## config.mk

```make
export PLATFORM = ihp-sg13g2
export DESIGN_NAME = spi_slave_if_flat
export DESIGN_NICKNAME = d
export VERILOG_FILES = /design/src/rtl/spi_slave_if_if.sv /design/src/rtl/spi_slave_if.sv /design/src/flat_wrapper.sv
export SDC_FILE = /design/constraint.sdc
export NUM_CORES = 1
export LEC_CHECK = 0
export BUFFER_PORTS_ARGS = -buffer_cell sg13g2_buf_2
export CORE_AREA = 25 25 108 111
export DETAILED_ROUTE_END_ITERATION = 7
export DIE_AREA = 0 0 133 136
export PLACE_DENSITY = 0.89
export SYNTH_ARGS = -nofsm -noshare
export SYNTH_HDL_FRONTEND = slang
export SYNTH_SLANG_ARGS = --single-unit
export TNS_END_PERCENT = 10
```

## constraint.sdc

```tcl
create_clock -name clk -period 1.1 [get_ports clk]
set_input_delay 0 -clock clk [delete_from_list [all_inputs] [get_ports clk]]
set_output_delay 0 -clock clk [all_outputs]
set_load 0.01 [all_outputs]
```

## src/rtl/spi_slave_if_if.sv

```systemverilog
// Bus bundle between the SPI slave front end, the external SPI master pins
// and the single-port RAM. The master modport is the environment side
// (pins plus RAM read port); the slave modport is the front end itself.
interface spi_slave_if_if #(
  parameter int ADDR_SIZE = 8
);

  // SPI pins
  logic                 SS_n;
  logic                 MOSI;
  logic                 MISO;

  // RAM side: received command words out, read words back in
  logic [ADDR_SIZE+1:0] rx_data;
  logic                 rx_valid;
  logic [ADDR_SIZE-1:0] tx_data;
  logic                 tx_valid;

  modport slave (
    input  SS_n,
    input  MOSI,
    output MISO,
    output rx_data,
    output rx_valid,
    input  tx_data,
    input  tx_valid
  );

  modport master (
    output SS_n,
    output MOSI,
    input  MISO,
    input  rx_data,
    input  rx_valid,
    output tx_data,
    output tx_valid
  );

endinterface

```

## src/rtl/spi_slave_if.sv

```systemverilog
// SPI slave front end for the single-port RAM wrapper.
// Deserialises MOSI frames (select bit + ADDR_SIZE+2 bit command word) into
// rx_data/rx_valid, and serialises the RAM's read word back out on MISO.
// Optional build macro SPI_SLAVE_ABORT_FLAG_EN adds a frame_abort output that
// pulses when SS_n rises before a frame (or a read shift-out) has completed.
module spi_slave_if #(
  parameter int ADDR_SIZE = 8
) (
  input  logic          clk,
  input  logic          rst_n,
  spi_slave_if_if.slave bus
`ifdef SPI_SLAVE_ABORT_FLAG_EN
  ,
  output logic          frame_abort
`endif
);

  localparam int FRAME_W   = ADDR_SIZE + 2;
  localparam int BIT_CNT_W = $clog2(FRAME_W);
  localparam int TX_CNT_W  = (ADDR_SIZE > 1) ? $clog2(ADDR_SIZE) : 1;

  localparam logic [BIT_CNT_W-1:0] LAST_BIT = BIT_CNT_W'(FRAME_W - 1);
  localparam logic [TX_CNT_W-1:0]  TX_LAST  = TX_CNT_W'(ADDR_SIZE - 1);

  typedef enum logic [2:0] {
    IDLE,
    CHK_CMD,
    WRITE,
    READ_ADD,
    READ_DATA
  } state_t;

  state_t                 state_reg, state_next;
  logic [BIT_CNT_W-1:0]   bit_cnt_reg, bit_cnt_next;
  // The first FRAME_W-1 bits of a frame; the final bit goes straight into rx_data.
  logic [FRAME_W-2:0]     rx_shift_reg, rx_shift_next;
  logic [FRAME_W-1:0]     rx_data_reg, rx_data_next;
  logic                   rx_valid_reg, rx_valid_next;
  // Set once the current frame has delivered its rx_valid; later bits are ignored.
  logic                   frame_done_reg, frame_done_next;
  // Remembers that a read address has been sent, so the next read frame is READ_DATA.
  logic                   rd_addr_flag_reg, rd_addr_flag_next;
  logic [ADDR_SIZE-1:0]   tx_shift_reg, tx_shift_next;
  // Bits still to be driven after the one currently on MISO.
  logic [TX_CNT_W-1:0]    tx_cnt_reg, tx_cnt_next;
  logic                   tx_busy_reg, tx_busy_next;
  logic                   tx_done_reg, tx_done_next;
  logic                   miso_reg, miso_next;
`ifdef SPI_SLAVE_ABORT_FLAG_EN
  logic                   abort_reg, abort_next;
`endif

  // State and datapath registers, all cleared by the asynchronous reset.
  always_ff @(posedge clk or negedge rst_n) begin
    if (!rst_n) begin
      state_reg        <= IDLE;
      bit_cnt_reg      <= '0;
      rx_shift_reg     <= '0;
      rx_data_reg      <= '0;
      rx_valid_reg     <= 1'b0;
      frame_done_reg   <= 1'b0;
      rd_addr_flag_reg <= 1'b0;
      tx_shift_reg     <= '0;
      tx_cnt_reg       <= '0;
      tx_busy_reg      <= 1'b0;
      tx_done_reg      <= 1'b0;
      miso_reg         <= 1'b0;
`ifdef SPI_SLAVE_ABORT_FLAG_EN
      abort_reg        <= 1'b0;
`endif
    end else begin
      state_reg        <= state_next;
      bit_cnt_reg      <= bit_cnt_next;
      rx_shift_reg     <= rx_shift_next;
      rx_data_reg      <= rx_data_next;
      rx_valid_reg     <= rx_valid_next;
      frame_done_reg   <= frame_done_next;
      rd_addr_flag_reg <= rd_addr_flag_next;
      tx_shift_reg     <= tx_shift_next;
      tx_cnt_reg       <= tx_cnt_next;
      tx_busy_reg      <= tx_busy_next;
      tx_done_reg      <= tx_done_next;
      miso_reg         <= miso_next;
`ifdef SPI_SLAVE_ABORT_FLAG_EN
      abort_reg        <= abort_next;
`endif
    end
  end

  // Next-state, frame shift-in, read-word shift-out and abort decisions.
  always_comb begin
    state_next        = state_reg;
    bit_cnt_next      = bit_cnt_reg;
    rx_shift_next     = rx_shift_reg;
    rx_data_next      = rx_data_reg;
    rx_valid_next     = 1'b0;
    frame_done_next   = frame_done_reg;
    rd_addr_flag_next = rd_addr_flag_reg;
    tx_shift_next     = tx_shift_reg;
    tx_cnt_next       = tx_cnt_reg;
    tx_busy_next      = tx_busy_reg;
    tx_done_next      = tx_done_reg;
    miso_next         = 1'b0;
`ifdef SPI_SLAVE_ABORT_FLAG_EN
    abort_next        = 1'b0;
`endif

    case (state_reg)
      IDLE: begin
        if (!bus.SS_n) begin
          state_next = CHK_CMD;
        end
      end

      CHK_CMD: begin
        // Start every frame from a clean slate; the select bit itself is not kept.
        bit_cnt_next    = '0;
        frame_done_next = 1'b0;
        tx_busy_next    = 1'b0;
        tx_done_next    = 1'b0;
        tx_cnt_next     = '0;
        if (bus.SS_n) begin
          state_next = IDLE;
        end else if (!bus.MOSI) begin
          state_next = WRITE;
        end else if (rd_addr_flag_reg) begin
          state_next = READ_DATA;
        end else begin
          state_next = READ_ADD;
        end
      end

      default: begin
        // WRITE, READ_ADD and READ_DATA share the shift-in path.
        if (bus.SS_n) begin
          // Deselect: drop any partial frame or shift-out, keep rd_addr_flag.
          state_next      = IDLE;
          bit_cnt_next    = '0;
          frame_done_next = 1'b0;
          tx_shift_next   = '0;
          tx_cnt_next     = '0;
          tx_busy_next    = 1'b0;
          tx_done_next    = 1'b0;
`ifdef SPI_SLAVE_ABORT_FLAG_EN
          abort_next = !frame_done_reg ||
                       ((state_reg == READ_DATA) && !tx_done_reg);
`endif
        end else if (!frame_done_reg) begin
          rx_shift_next = {rx_shift_reg[FRAME_W-3:0], bus.MOSI};
          if (bit_cnt_reg == LAST_BIT) begin
            rx_data_next    = {rx_shift_reg, bus.MOSI};
            rx_valid_next   = 1'b1;
            frame_done_next = 1'b1;
            bit_cnt_next    = '0;
            // The state, not the received command bits, decides the flag.
            if (state_reg == READ_ADD) begin
              rd_addr_flag_next = 1'b1;
            end else if (state_reg == READ_DATA) begin
              rd_addr_flag_next = 1'b0;
            end
          end else begin
            bit_cnt_next = bit_cnt_reg + 1'b1;
          end
        end else if (state_reg == READ_DATA) begin
          if (tx_busy_reg) begin
            if (tx_cnt_reg != '0) begin
              miso_next     = tx_shift_reg[ADDR_SIZE-1];
              tx_shift_next = tx_shift_reg << 1;
              tx_cnt_next   = tx_cnt_reg - 1'b1;
            end else begin
              // Last bit has been on MISO for its cycle; release the line.
              tx_busy_next = 1'b0;
              tx_done_next = 1'b1;
            end
          end else if (!tx_done_reg && bus.tx_valid) begin
            // Capture the read word and put its MSB out on the very next cycle.
            miso_next     = bus.tx_data[ADDR_SIZE-1];
            tx_shift_next = bus.tx_data << 1;
            tx_cnt_next   = TX_LAST;
            tx_busy_next  = 1'b1;
          end
        end
      end
    endcase
  end

  assign bus.MISO     = miso_reg;
  assign bus.rx_data  = rx_data_reg;
  assign bus.rx_valid = rx_valid_reg;
`ifdef SPI_SLAVE_ABORT_FLAG_EN
  assign frame_abort  = abort_reg;
`endif

endmodule

```

## src/flat_wrapper.sv

```systemverilog
// flat-port wrapper written by rule: the top's interface ports become plain ports
module spi_slave_if_flat 
#(
  parameter int ADDR_SIZE = 8
)
  (clk, rst_n, bus_SS_n, bus_MOSI, bus_MISO, bus_rx_data, bus_rx_valid, bus_tx_data, bus_tx_valid);
  spi_slave_if_if #(.ADDR_SIZE(ADDR_SIZE)) bus_i ();
  input  logic clk;
  input  logic rst_n;
  input wire logic [$bits(bus_i.SS_n)-1:0] bus_SS_n;
  input wire logic [$bits(bus_i.MOSI)-1:0] bus_MOSI;
  output wire logic [$bits(bus_i.MISO)-1:0] bus_MISO;
  output wire logic [$bits(bus_i.rx_data)-1:0] bus_rx_data;
  output wire logic [$bits(bus_i.rx_valid)-1:0] bus_rx_valid;
  input wire logic [$bits(bus_i.tx_data)-1:0] bus_tx_data;
  input wire logic [$bits(bus_i.tx_valid)-1:0] bus_tx_valid;
  assign bus_i.SS_n = bus_SS_n;
  assign bus_i.MOSI = bus_MOSI;
  assign bus_MISO = bus_i.MISO;
  assign bus_rx_data = bus_i.rx_data;
  assign bus_rx_valid = bus_i.rx_valid;
  assign bus_i.tx_data = bus_tx_data;
  assign bus_i.tx_valid = bus_tx_valid;
  spi_slave_if #(.ADDR_SIZE(ADDR_SIZE)) u_core (.clk(clk), .rst_n(rst_n), .bus(bus_i));
endmodule
```

==> results of run 1 <==
[synthesized netlist by cell type]
cell type | number | area [um^2]
nor2_1 | 4 | 29.0
nor4_2 | 1 | 21.8
a21o_1 | 2 | 25.4
nand2_2 | 1 | 10.9
nand2_1 | 14 | 102
dfrbpq_1 | 42 | 2060
nand2b_1 | 6 | 54.4
o21ai_1 | 18 | 163
or3_1 | 2 | 25.4
inv_4 | 1 | 10.9
or2_1 | 2 | 18.1
nand3_1 | 12 | 109
buf_2 | 6 | 54.4
inv_1 | 10 | 54.4
buf_1 | 2 | 14.5
a221oi_1 | 4 | 58.1
and2_1 | 1 | 9.07
nor2_2 | 1 | 10.9
nor3_1 | 5 | 45.4
nor4_1 | 2 | 21.8
nor3_2 | 2 | 32.7
nor2b_1 | 10 | 90.7
a21oi_1 | 5 | 45.4
mux2_1 | 29 | 526
buf_4 | 2 | 29.0
nand4_1 | 11 | 120
a22oi_1 | 2 | 21.7
[cell families after synthesis]
logic type | count (synthesis)
AND/OR/NAND/NOR | 74
AO/OA/AOI/OAI | 31
buffers and inverters | 21
multiplexers | 29
flip-flops | 42
[worst paths after layout]
kind,to,depth (start not counted)
setup / recovery,u_core.rx_shift_reg[1]$_DFFE_PN0P_,6
hold / removal,u_core.bit_cnt_reg[2]$_DFFE_PN0P_,3
setup reg to reg,u_core.rx_shift_reg[1]$_DFFE_PN0P_,6
hold reg to reg,u_core.tx_done_reg$_DFFE_PN0P_,2
max in group asynchronous,u_core.rx_shift_reg[8]$_DFFE_PN0P_,4
min in group asynchronous,u_core.tx_busy_reg$_DFFE_PN0P_,2
[power by group through the flow]
stage	sequential, mW	combinational [mW]	clock (mW)
3_3_place_gp	2.78	0.672	0
5_1_grt	2.82	0.795	0.733
6_report	2.77	0.713	0.638
2_1_floorplan	2.71	0.543	0
3_5_place_dp	2.79	0.697	0
4_1_cts	2.77	0.698	0.661
[layer usage]
layer	vias to the layer above	track usage [%]	wire (um)
Metal1	855	-	-
Metal2	677	12.8	3190
Metal3	45	7.18	2560
Metal4	0	0	218
Metal5	-	0	0
[timing repair]
| item | in CTS | in global routing |
|---|---|---|
| hold buffers | 0 | 2 |
| resized for setup | 0 | 6 |
| endpoints found under the hold margin | 0 | 6 |
| setup endpoints to repair | 0 | 12 |
| setup buffers | 0 | 1 |
[metrics by stage]
step | hold WS, ns | cell area, um^2 | total power [mW] | setup slack, ns | util (%)
floorplan | 0.0970 | 3760 | 3.26 | 0.166 | -
global placement | 0.231 | 4110 | 3.45 | 0.115 | 59.9
detailed placement | 0.235 | 4110 | 3.49 | 0.0526 | 59.9
CTS | 0.00332 | 4280 | 4.13 | 0.0340 | 62.3
global route | 0.0216 | 4330 | 4.35 | 0.00571 | 63.1
finish | 0.0369 | 4330 | 4.12 | 0.0674 | 63.1
[worst max-delay path: stages (launching register included)]
cell and delay, ns:
dfrbpq_1 0.23, nor2_2 0.09, nor3_2 0.15, buf_2 0.12
buf_8 0.08, buf_1 0.09, mux2_1 0.16
[final cells by class]
class | count | area [um^2] | share of cell area, %
clock buffers | 9 | 131 | 3.02
clock inverters | 6 | 32.7 | 0.754
inverters | 11 | 65.3 | 1.51
multi-input cells | 134 | 1540 | 35.6
flip-flops and latches | 42 | 2060 | 47.5
repair buffers | 56 | 504 | 11.6
==> metrics.cfg, run 1 <==
[status]
outcome = complete, no violations

[power]
p_leak_nw = 185
p_sw_share_pct = 20.8
p_clk_share_pct = 15.5
peakVddDrop_mv = 6.45
combinationalPowerShare_pct = 17.3
p_seq_share_pct = 67.2
switchingPower_mw = 0.858
power.internal_mw = 3.26
p_per_area_mw_per_mm2 = 951

[drt]
wl_per_cell_um = 23.1
vias = 1577
drt_wl_total_um = 5970
drc = 0
drtPass1Iterations = 4
drtAntennaViolNets = 0
via_per_inst = 6.11
drtIter0Drc = 151

[critical_path]
r2r-start = u_core.state_reg[2]$_DFFE_PN0P_
crit_required_ns = 1.20
cp.arrival_ns = 1.13
cp-start-kind = flop
cp-startpoint = u_core.state_reg[2]$_DFFE_PN0P_
crit_type = reg2reg
cp-end-kind = flop
crit_fanout = 8
reg2reg_slack_ns = 0.07

[logic_synthesis]
ys_warn_count = 1
syn_inst = 197
syn_nets = 210
ys_seq_elements = 42
synth-compound-area-share_pct = 8.34
netlist_area_mm2 = 0.00376
muxShareOfSynthArea_pct = 14.0
synth_xor_area_share_pct = 0
synth_area_per_cell_um2 = 19.1
ys_seq_area_share_pct = 54.7
synth_comb_area_leader = simple AND/OR/NAND/NOR gates
ys_types = 27
yosys.area_share.simple_pct = 18.6

[clock_network]
cts_buffer_depth = 2
clock_tree.root_cell = buf_4
cts_tree = done
cts_buffers = 9
htreeDepth = 3
clk_latency_ns = 0.22
clock-sinks = 42
clkSlewWorstSetupHoldPaths_ns = 0.04

[layout]
layout_common_cells = 41 x dfrbpq_1, 31 x buf_2, 29 x mux2_1, 21 x buf_1, 18 x o21ai_1
area_growth_pct = 15.2
largest_reg_flops = 10
mostFrequentLayoutCell = dfrbpq_1
n_antenna_cell = 0
num-fill-cells = 340
nets = 267
drive_gt1_share_pct = 19.0
fin_cells = 258

[sta]
max_freq_mhz = 968
max_slew_margin_pct = 88.4
finalCritPeriodShare_pct = 93.9
setup-violations-final = 0
finalMaxSlewViolations = 0
min_period_ns = 1.03
fanout_violations = 0
finClkSkew_ns = 0.00837
worst_slew_pin_slew_ns = 0.291
fin_tns_setup_ns = 0
rsz0062_at_grt = false
hold_violations = 0

[placed_design]
portBuffers = 24
dp.cells = 240
gp_congestion = 0.493
dpl.hpwl_um = 4730

[die]
start_util_pct = 54.8
die_height_um = 136
dieArea_mm2 = 0.0181
num_io_pins = 25
tap_cells = 0
rows = 22
die_width_um = 133
core_area_mm2 = 0.00687

[grt]
grt_usage_pct = 4.80
grt_pass1_vias = 1599
grt_max_degree = 9
grt_antenna_before_repair = 0
grt_pass1_wl_um = 9750
grt-ovfl-total = 0

[run]
maxCapViolCount = 0

[worst_hold_path]
holdCritStartpoint = bus_SS_n
hold_path.class = in2reg

(Power assumes the default switching activity.)
==> inputs of run 2 (changes only) <==
- CORE_AREA: 25 25 108 111 -> 25 25 91 142
- DIE_AREA: 0 0 133 136 -> 0 0 116 167
- PLACE_DENSITY: 0.89 -> 0.86
- SKIP_LAST_GASP: not set -> 1
- clock period: 1.1 -> 0.91 ns (I/O delays scaled with it)
==> metrics.cfg, run 2 (synthesis gave the netlist of run 1 again) <==
[drt]
via_per_inst = 6.12
drc = 0
drtAntennaViolNets = 0
wl_metal3_um = 2590
highest_layer = Metal4
drt_wl_total_um = 6690
routed-wl-metal4_um = 230
metal2_length_um = 3870
drtIter0Drc = 109
wl_per_cell_um = 24.1
drtPass1Iterations = 4
vias = 1702

[die]
rows = 30
dieArea_mm2 = 0.0194
die_width_um = 116
die_height_um = 167
num_io_pins = 25
tap_cells = 0
start_util_pct = 50.8
core_area_mm2 = 0.00740

[worst_hold_path]
hold_path.class = in2reg

[sta]
worst_slew_pin_slew_ns = 0.228
fanout_violations = 0
max_freq_mhz = 1070
rsz0062_at_grt = true
finalCritPeriodShare_pct = 103
min_period_ns = 0.938
fin_tns_setup_ns = -0.257
setup-violations-final = 18
worst_slack_ns = -0.0278
hold_violations = 0
finClkSkew_ns = 0.00631
max_slew_margin_pct = 90.9
finalMaxSlewViolations = 0

[critical_path]
crit_type = reg2reg
cp-start-kind = flop
crit_required_ns = 1.00
reg2reg_slack_ns = -0.03
crit_fanout = 6
cp.arrival_ns = 1.03
cp-end-kind = flop

[status]
violations = negative setup slack
outcome = complete, but fails checks

[clock_network]
clock-sinks = 42
cts_tree = done
clkSlewWorstSetupHoldPaths_ns = 0.05
clk_latency_ns = 0.23
cts_buffers = 9
cts_buffer_depth = 2
clock_tree.root_cell = buf_4
htreeDepth = 3

[grt]
grt-ovfl-total = 0
grt_max_degree = 9
grt_pass1_vias = 1660
grt_pass1_wl_um = 10400
grt_usage_pct = 4.85
grt_antenna_before_repair = 0

[layout]
mostFrequentLayoutCell = buf_1
area_growth_pct = 20.3
drive_gt1_share_pct = 21.6
nets = 286
largest_reg_flops = 10
n_antenna_cell = 0
fin_util_pct = 61.1
layout_common_cells = 39 x buf_1, 36 x dfrbpq_1, 32 x buf_2, 28 x mux2_1, 18 x o21ai_1

[placed_design]
portBuffers = 24
dpl.hpwl_um = 5310
post-place-ws_ns = -0.0434
gp_congestion = 0.489

[power]
p_total_mw = 5.15
p_leak_nw = 207
p_per_area_mw_per_mm2 = 1140
peakVddDrop_mv = 9.58

[run]
maxCapViolCount = 0

-- run 2: cell count changes in the layout (fill, tap and decap cells not counted), moves of 2 or more --
cell	change
dfrbpq_1	-5
buf_8	+2
buf_1	+18
dfrbpq_2	+5
-- run 2: layout make-up --
class / instances / area (um^2)
Fill cell: 386 / 2880
Timing Repair Buffer: 75 / 668
Multi-Input combinational cell: 134 / 1550
Clock buffer: 10 / 138
Inverter: 11 / 70.8
Sequential cell: 42 / 2070
Clock inverter: 6 / 32.7
-- run 2: worst paths after layout --
path | from | endpoint | cells after the start
min | bus_tx_data[0] | u_core.tx_shift_reg[1]$_DFFE_PN0P_ | 4
max | u_core.state_reg[1]$_DFFE_PN0P_ | u_core.rd_addr_flag_reg$_DFFE_PN0P_ | 5
max reg2reg | u_core.state_reg[1]$_DFFE_PN0P_ | u_core.rd_addr_flag_reg$_DFFE_PN0P_ | 5
min reg2reg | u_core.tx_done_reg$_DFFE_PN0P_ | u_core.tx_done_reg$_DFFE_PN0P_ | 2
max in group asynchronous | rst_n | u_core.rx_shift_reg[6]$_DFFE_PN0P_ | 2
min in group asynchronous | rst_n | u_core.bit_cnt_reg[0]$_DFFE_PN0P_ | 2
-- run 2: report_power, final --
| group | total (mW) | switching (mW) | internal [mW] |
|---|---|---|---|
| clock network | 0.807 | 0.412 | 0.395 |
| registers | 3.32 | 0.220 | 3.10 |
| logic | 1.02 | 0.482 | 0.540 |
| total | 5.15 | 1.11 | 4.04 |
-- run 2: through the flow --
step / instances / hold slack (ns) / cell area, um^2
4_1_cts: 278 / 0.0353 / 4500
5_1_grt: 278 / 0.0365 / 4520
3_5_place_dp: 258 / 0.235 / 4280
2_1_floorplan: 197 / 0.0970 / 3760
3_3_place_gp: 258 / 0.230 / 4280
6_report: 278 / 0.0474 / 4520
-- run 2: repair_timing --
| item | 4_1_cts | 5_1_grt |
|---|---|---|
| pin swaps | 5 | 4 |
| gates resized for setup | 6 | 8 |
| setup buffers | 3 | 0 |
| cloned | 0 | 0 |
| hold buffers | 1 | 0 |
| setup endpoints to repair | 23 | 37 |
| hold endpoints to repair | 2 | 0 |
-- run 2: worst max-delay path: stages, from the launching register on --
cell      delay (ns)
dfrbpq_2        0.21
nor2_2          0.07
nor3_2          0.15
buf_2           0.14
nand4_1         0.10
a221oi_1        0.13
-- run 2: metal layers --
metal	track usage [%]	up-vias
Metal1	-	898
Metal4	0	0
Metal2	13.8	761
Metal5	0	-
Metal3	6.47	43
==> inputs of run 3 (changes only) <==
- ABC_AREA: not set -> 1
- CORE_AREA: 25 25 91 142 -> 25 25 89 139
- DIE_AREA: 0 0 116 167 -> 0 0 114 164
==> metrics.cfg, run 3 <==
[placed_design]
gp_congestion = 0.518
dp.cells = 277
portBuffers = 24
post-place-ws_ns = -0.0404
placed_cell_area_mm2 = 0.00402
dpl.hpwl_um = 4980

[drt]
drtPass1Iterations = 4
drtAntennaViolNets = 0
wl_per_cell_um = 21.6
vias = 1709
via_per_inst = 5.57
drtIter0Drc = 140
drt_wl_total_um = 6630
drc = 0

[logic_synthesis]
syn_nets = 233
synth-compound-area-share_pct = 11.0
synth.largest_area_cell = dfrbpq_1
ys_top_cells_by_area = dfrbpq_1 59%, nand2_1 9.7%, o21ai_1 7.7%
synth.most_common_cell = nand2_1
netlist_area_mm2 = 0.00352
synth_ff_type = dfrbpq_1
synth_comb_area_leader = simple AND/OR/NAND/NOR gates
ys_types = 22
synth_xor_area_share_pct = 0.413
syn_inst = 220
synth_area_per_cell_um2 = 16.0
ys_seq_area_share_pct = 58.5
ys_seq_elements = 42
synth_common_cells = 47 x nand2_1, 42 x dfrbpq_1, 30 x o21ai_1, 26 x inv_1, 17 x nor2_1
yosysTopAreaCellShare_pct = 58.5
yosys.area_share.simple_pct = 23.4
muxShareOfSynthArea_pct = 0.516
ys_warn_count = 1

[layout]
final_area_mm2 = 0.00449
fin_util_pct = 64.6
n_antenna_cell = 0
drive_gt1_share_pct = 26.4
mostFrequentLayoutCell = dfrbpq_1
num-fill-cells = 368
area_growth_pct = 27.6
fin_cells = 307
nets = 316
largest_reg_flops = 10
layout_common_cells = 38 x dfrbpq_1, 36 x buf_1, 35 x nand2_1, 30 x o21ai_1

[clock_network]
cts_buffers = 9
cts_tree = done
clock_tree.root_cell = buf_4
clkSlewWorstSetupHoldPaths_ns = 0.04
htreeDepth = 3
clock-sinks = 42
clk_latency_ns = 0.23
cts_buffer_depth = 2

[die]
rows = 29
die_width_um = 114
core_area_mm2 = 0.00695
num_io_pins = 25
tap_cells = 0
start_util_pct = 50.6
die_height_um = 164
dieArea_mm2 = 0.0187

[sta]
fanout_violations = 0
hold_ws_ns = 0.0396
fin_tns_setup_ns = -0.287
finalMaxSlewViolations = 0
rsz0062_at_grt = true
hold_violations = 0
max_slew_margin_pct = 90.4
min_period_ns = 0.953
finClkSkew_ns = 0.00435
worst_slew_pin_slew_ns = 0.240
worst_slack_ns = -0.0426
finalCritPeriodShare_pct = 105
max_freq_mhz = 1050
setup-violations-final = 17

[grt]
grt_pass1_wl_um = 10300
grt_antenna_before_repair = 0
grt_usage_pct = 5.24
grt-ovfl-total = 0
grt_pass1_vias = 1704
grt_max_degree = 9

[critical_path]
cp-start-kind = flop
crit_type = reg2reg
cp-end-kind = flop
cp.arrival_ns = 1.05
crit_required_ns = 1.01
crit_fanout = 6

[power]
p_total_mw = 4.51
p_leak_nw = 178
p_per_area_mw_per_mm2 = 1000
peakVddDrop_mv = 10.6

[run]
maxCapViolCount = 0

[status]
violations = negative setup slack
outcome = complete, but fails checks

[worst_hold_path]
hold_path.class = in2reg

==> run 3: timing repair <==
| action | 4_1_cts | 5_1_grt |
|---|---|---|
| setup endpoints to repair | 23 | 30 |
| hold endpoints to repair | 7 | 0 |
| pin swaps | 3 | 13 |
| hold buffers | 4 | 0 |
| resized for setup | 13 | 22 |
| setup buffers | 6 | 5 |
==> run 3: cell families after synthesis <==
kind of cell    count (synthesis)
mux                             1
buf+inv                        34
flops                          42
xor+xnor                        1
compound gates                 42
simple gates                  100
==> run 3: final timing paths <==
path                                                     from                                  to  slack (ns)  depth (start not counted)
hold / removal                                 bus_tx_data[2]  u_core.tx_shift_reg[3]$_DFFE_PN0P_        0.04                          5
setup / recovery              u_core.state_reg[2]$_DFFE_PN0P_  u_core.rx_shift_reg[4]$_DFFE_PN0P_       -0.04                          9
min in group asynchronous                               rst_n   u_core.frame_done_reg$_DFFE_PN0N_        0.35                          2
setup reg to reg              u_core.state_reg[2]$_DFFE_PN0P_  u_core.rx_shift_reg[4]$_DFFE_PN0P_       -0.04                          9
max in group asynchronous                               rst_n  u_core.rx_shift_reg[7]$_DFFE_PN0P_        0.25                          3
hold reg to reg            u_core.rx_shift_reg[2]$_DFFE_PN0P_  u_core.rx_shift_reg[3]$_DFFE_PN0P_        0.29                          2
==> run 3: where the power goes <==
group	internal, mW	switching (mW)	total (mW)
logic	0.265	0.360	0.624
registers	2.96	0.124	3.08
clock network	0.383	0.416	0.798
==> run 3: worst max-delay path: stages, from the launching register on <==
cell	delay, ns
dfrbpq_2	0.20
nor2_2	0.05
inv_4	0.03
nand2_2	0.07
nor2_2	0.09
buf_2	0.11
buf_8	0.08
buf_8	0.07
nand2_1	0.06
o21ai_1	0.05
==> run 3: area by class of cell <==
| cell class | count | area [um^2] | share of cell area (%) |
|---|---|---|---|
| clock inverters | 6 | 32.7 | 0.728 |
| inverters | 29 | 172 | 3.84 |
| clock buffers | 9 | 131 | 2.91 |
| flip-flops and latches | 42 | 2060 | 46.0 |
| multi-input cells | 144 | 1310 | 29.2 |
| repair buffers | 77 | 778 | 17.3 |
==> run 3: layer usage <==
layer | vias to the layer above | wire length (um) | track usage (%)
Metal1 | 916 | - | -
Metal2 | 752 | 3960 | 14.8
Metal3 | 41 | 2470 | 6.91
Metal4 | 0 | 198 | 0.128
Metal5 | - | 0 | 0
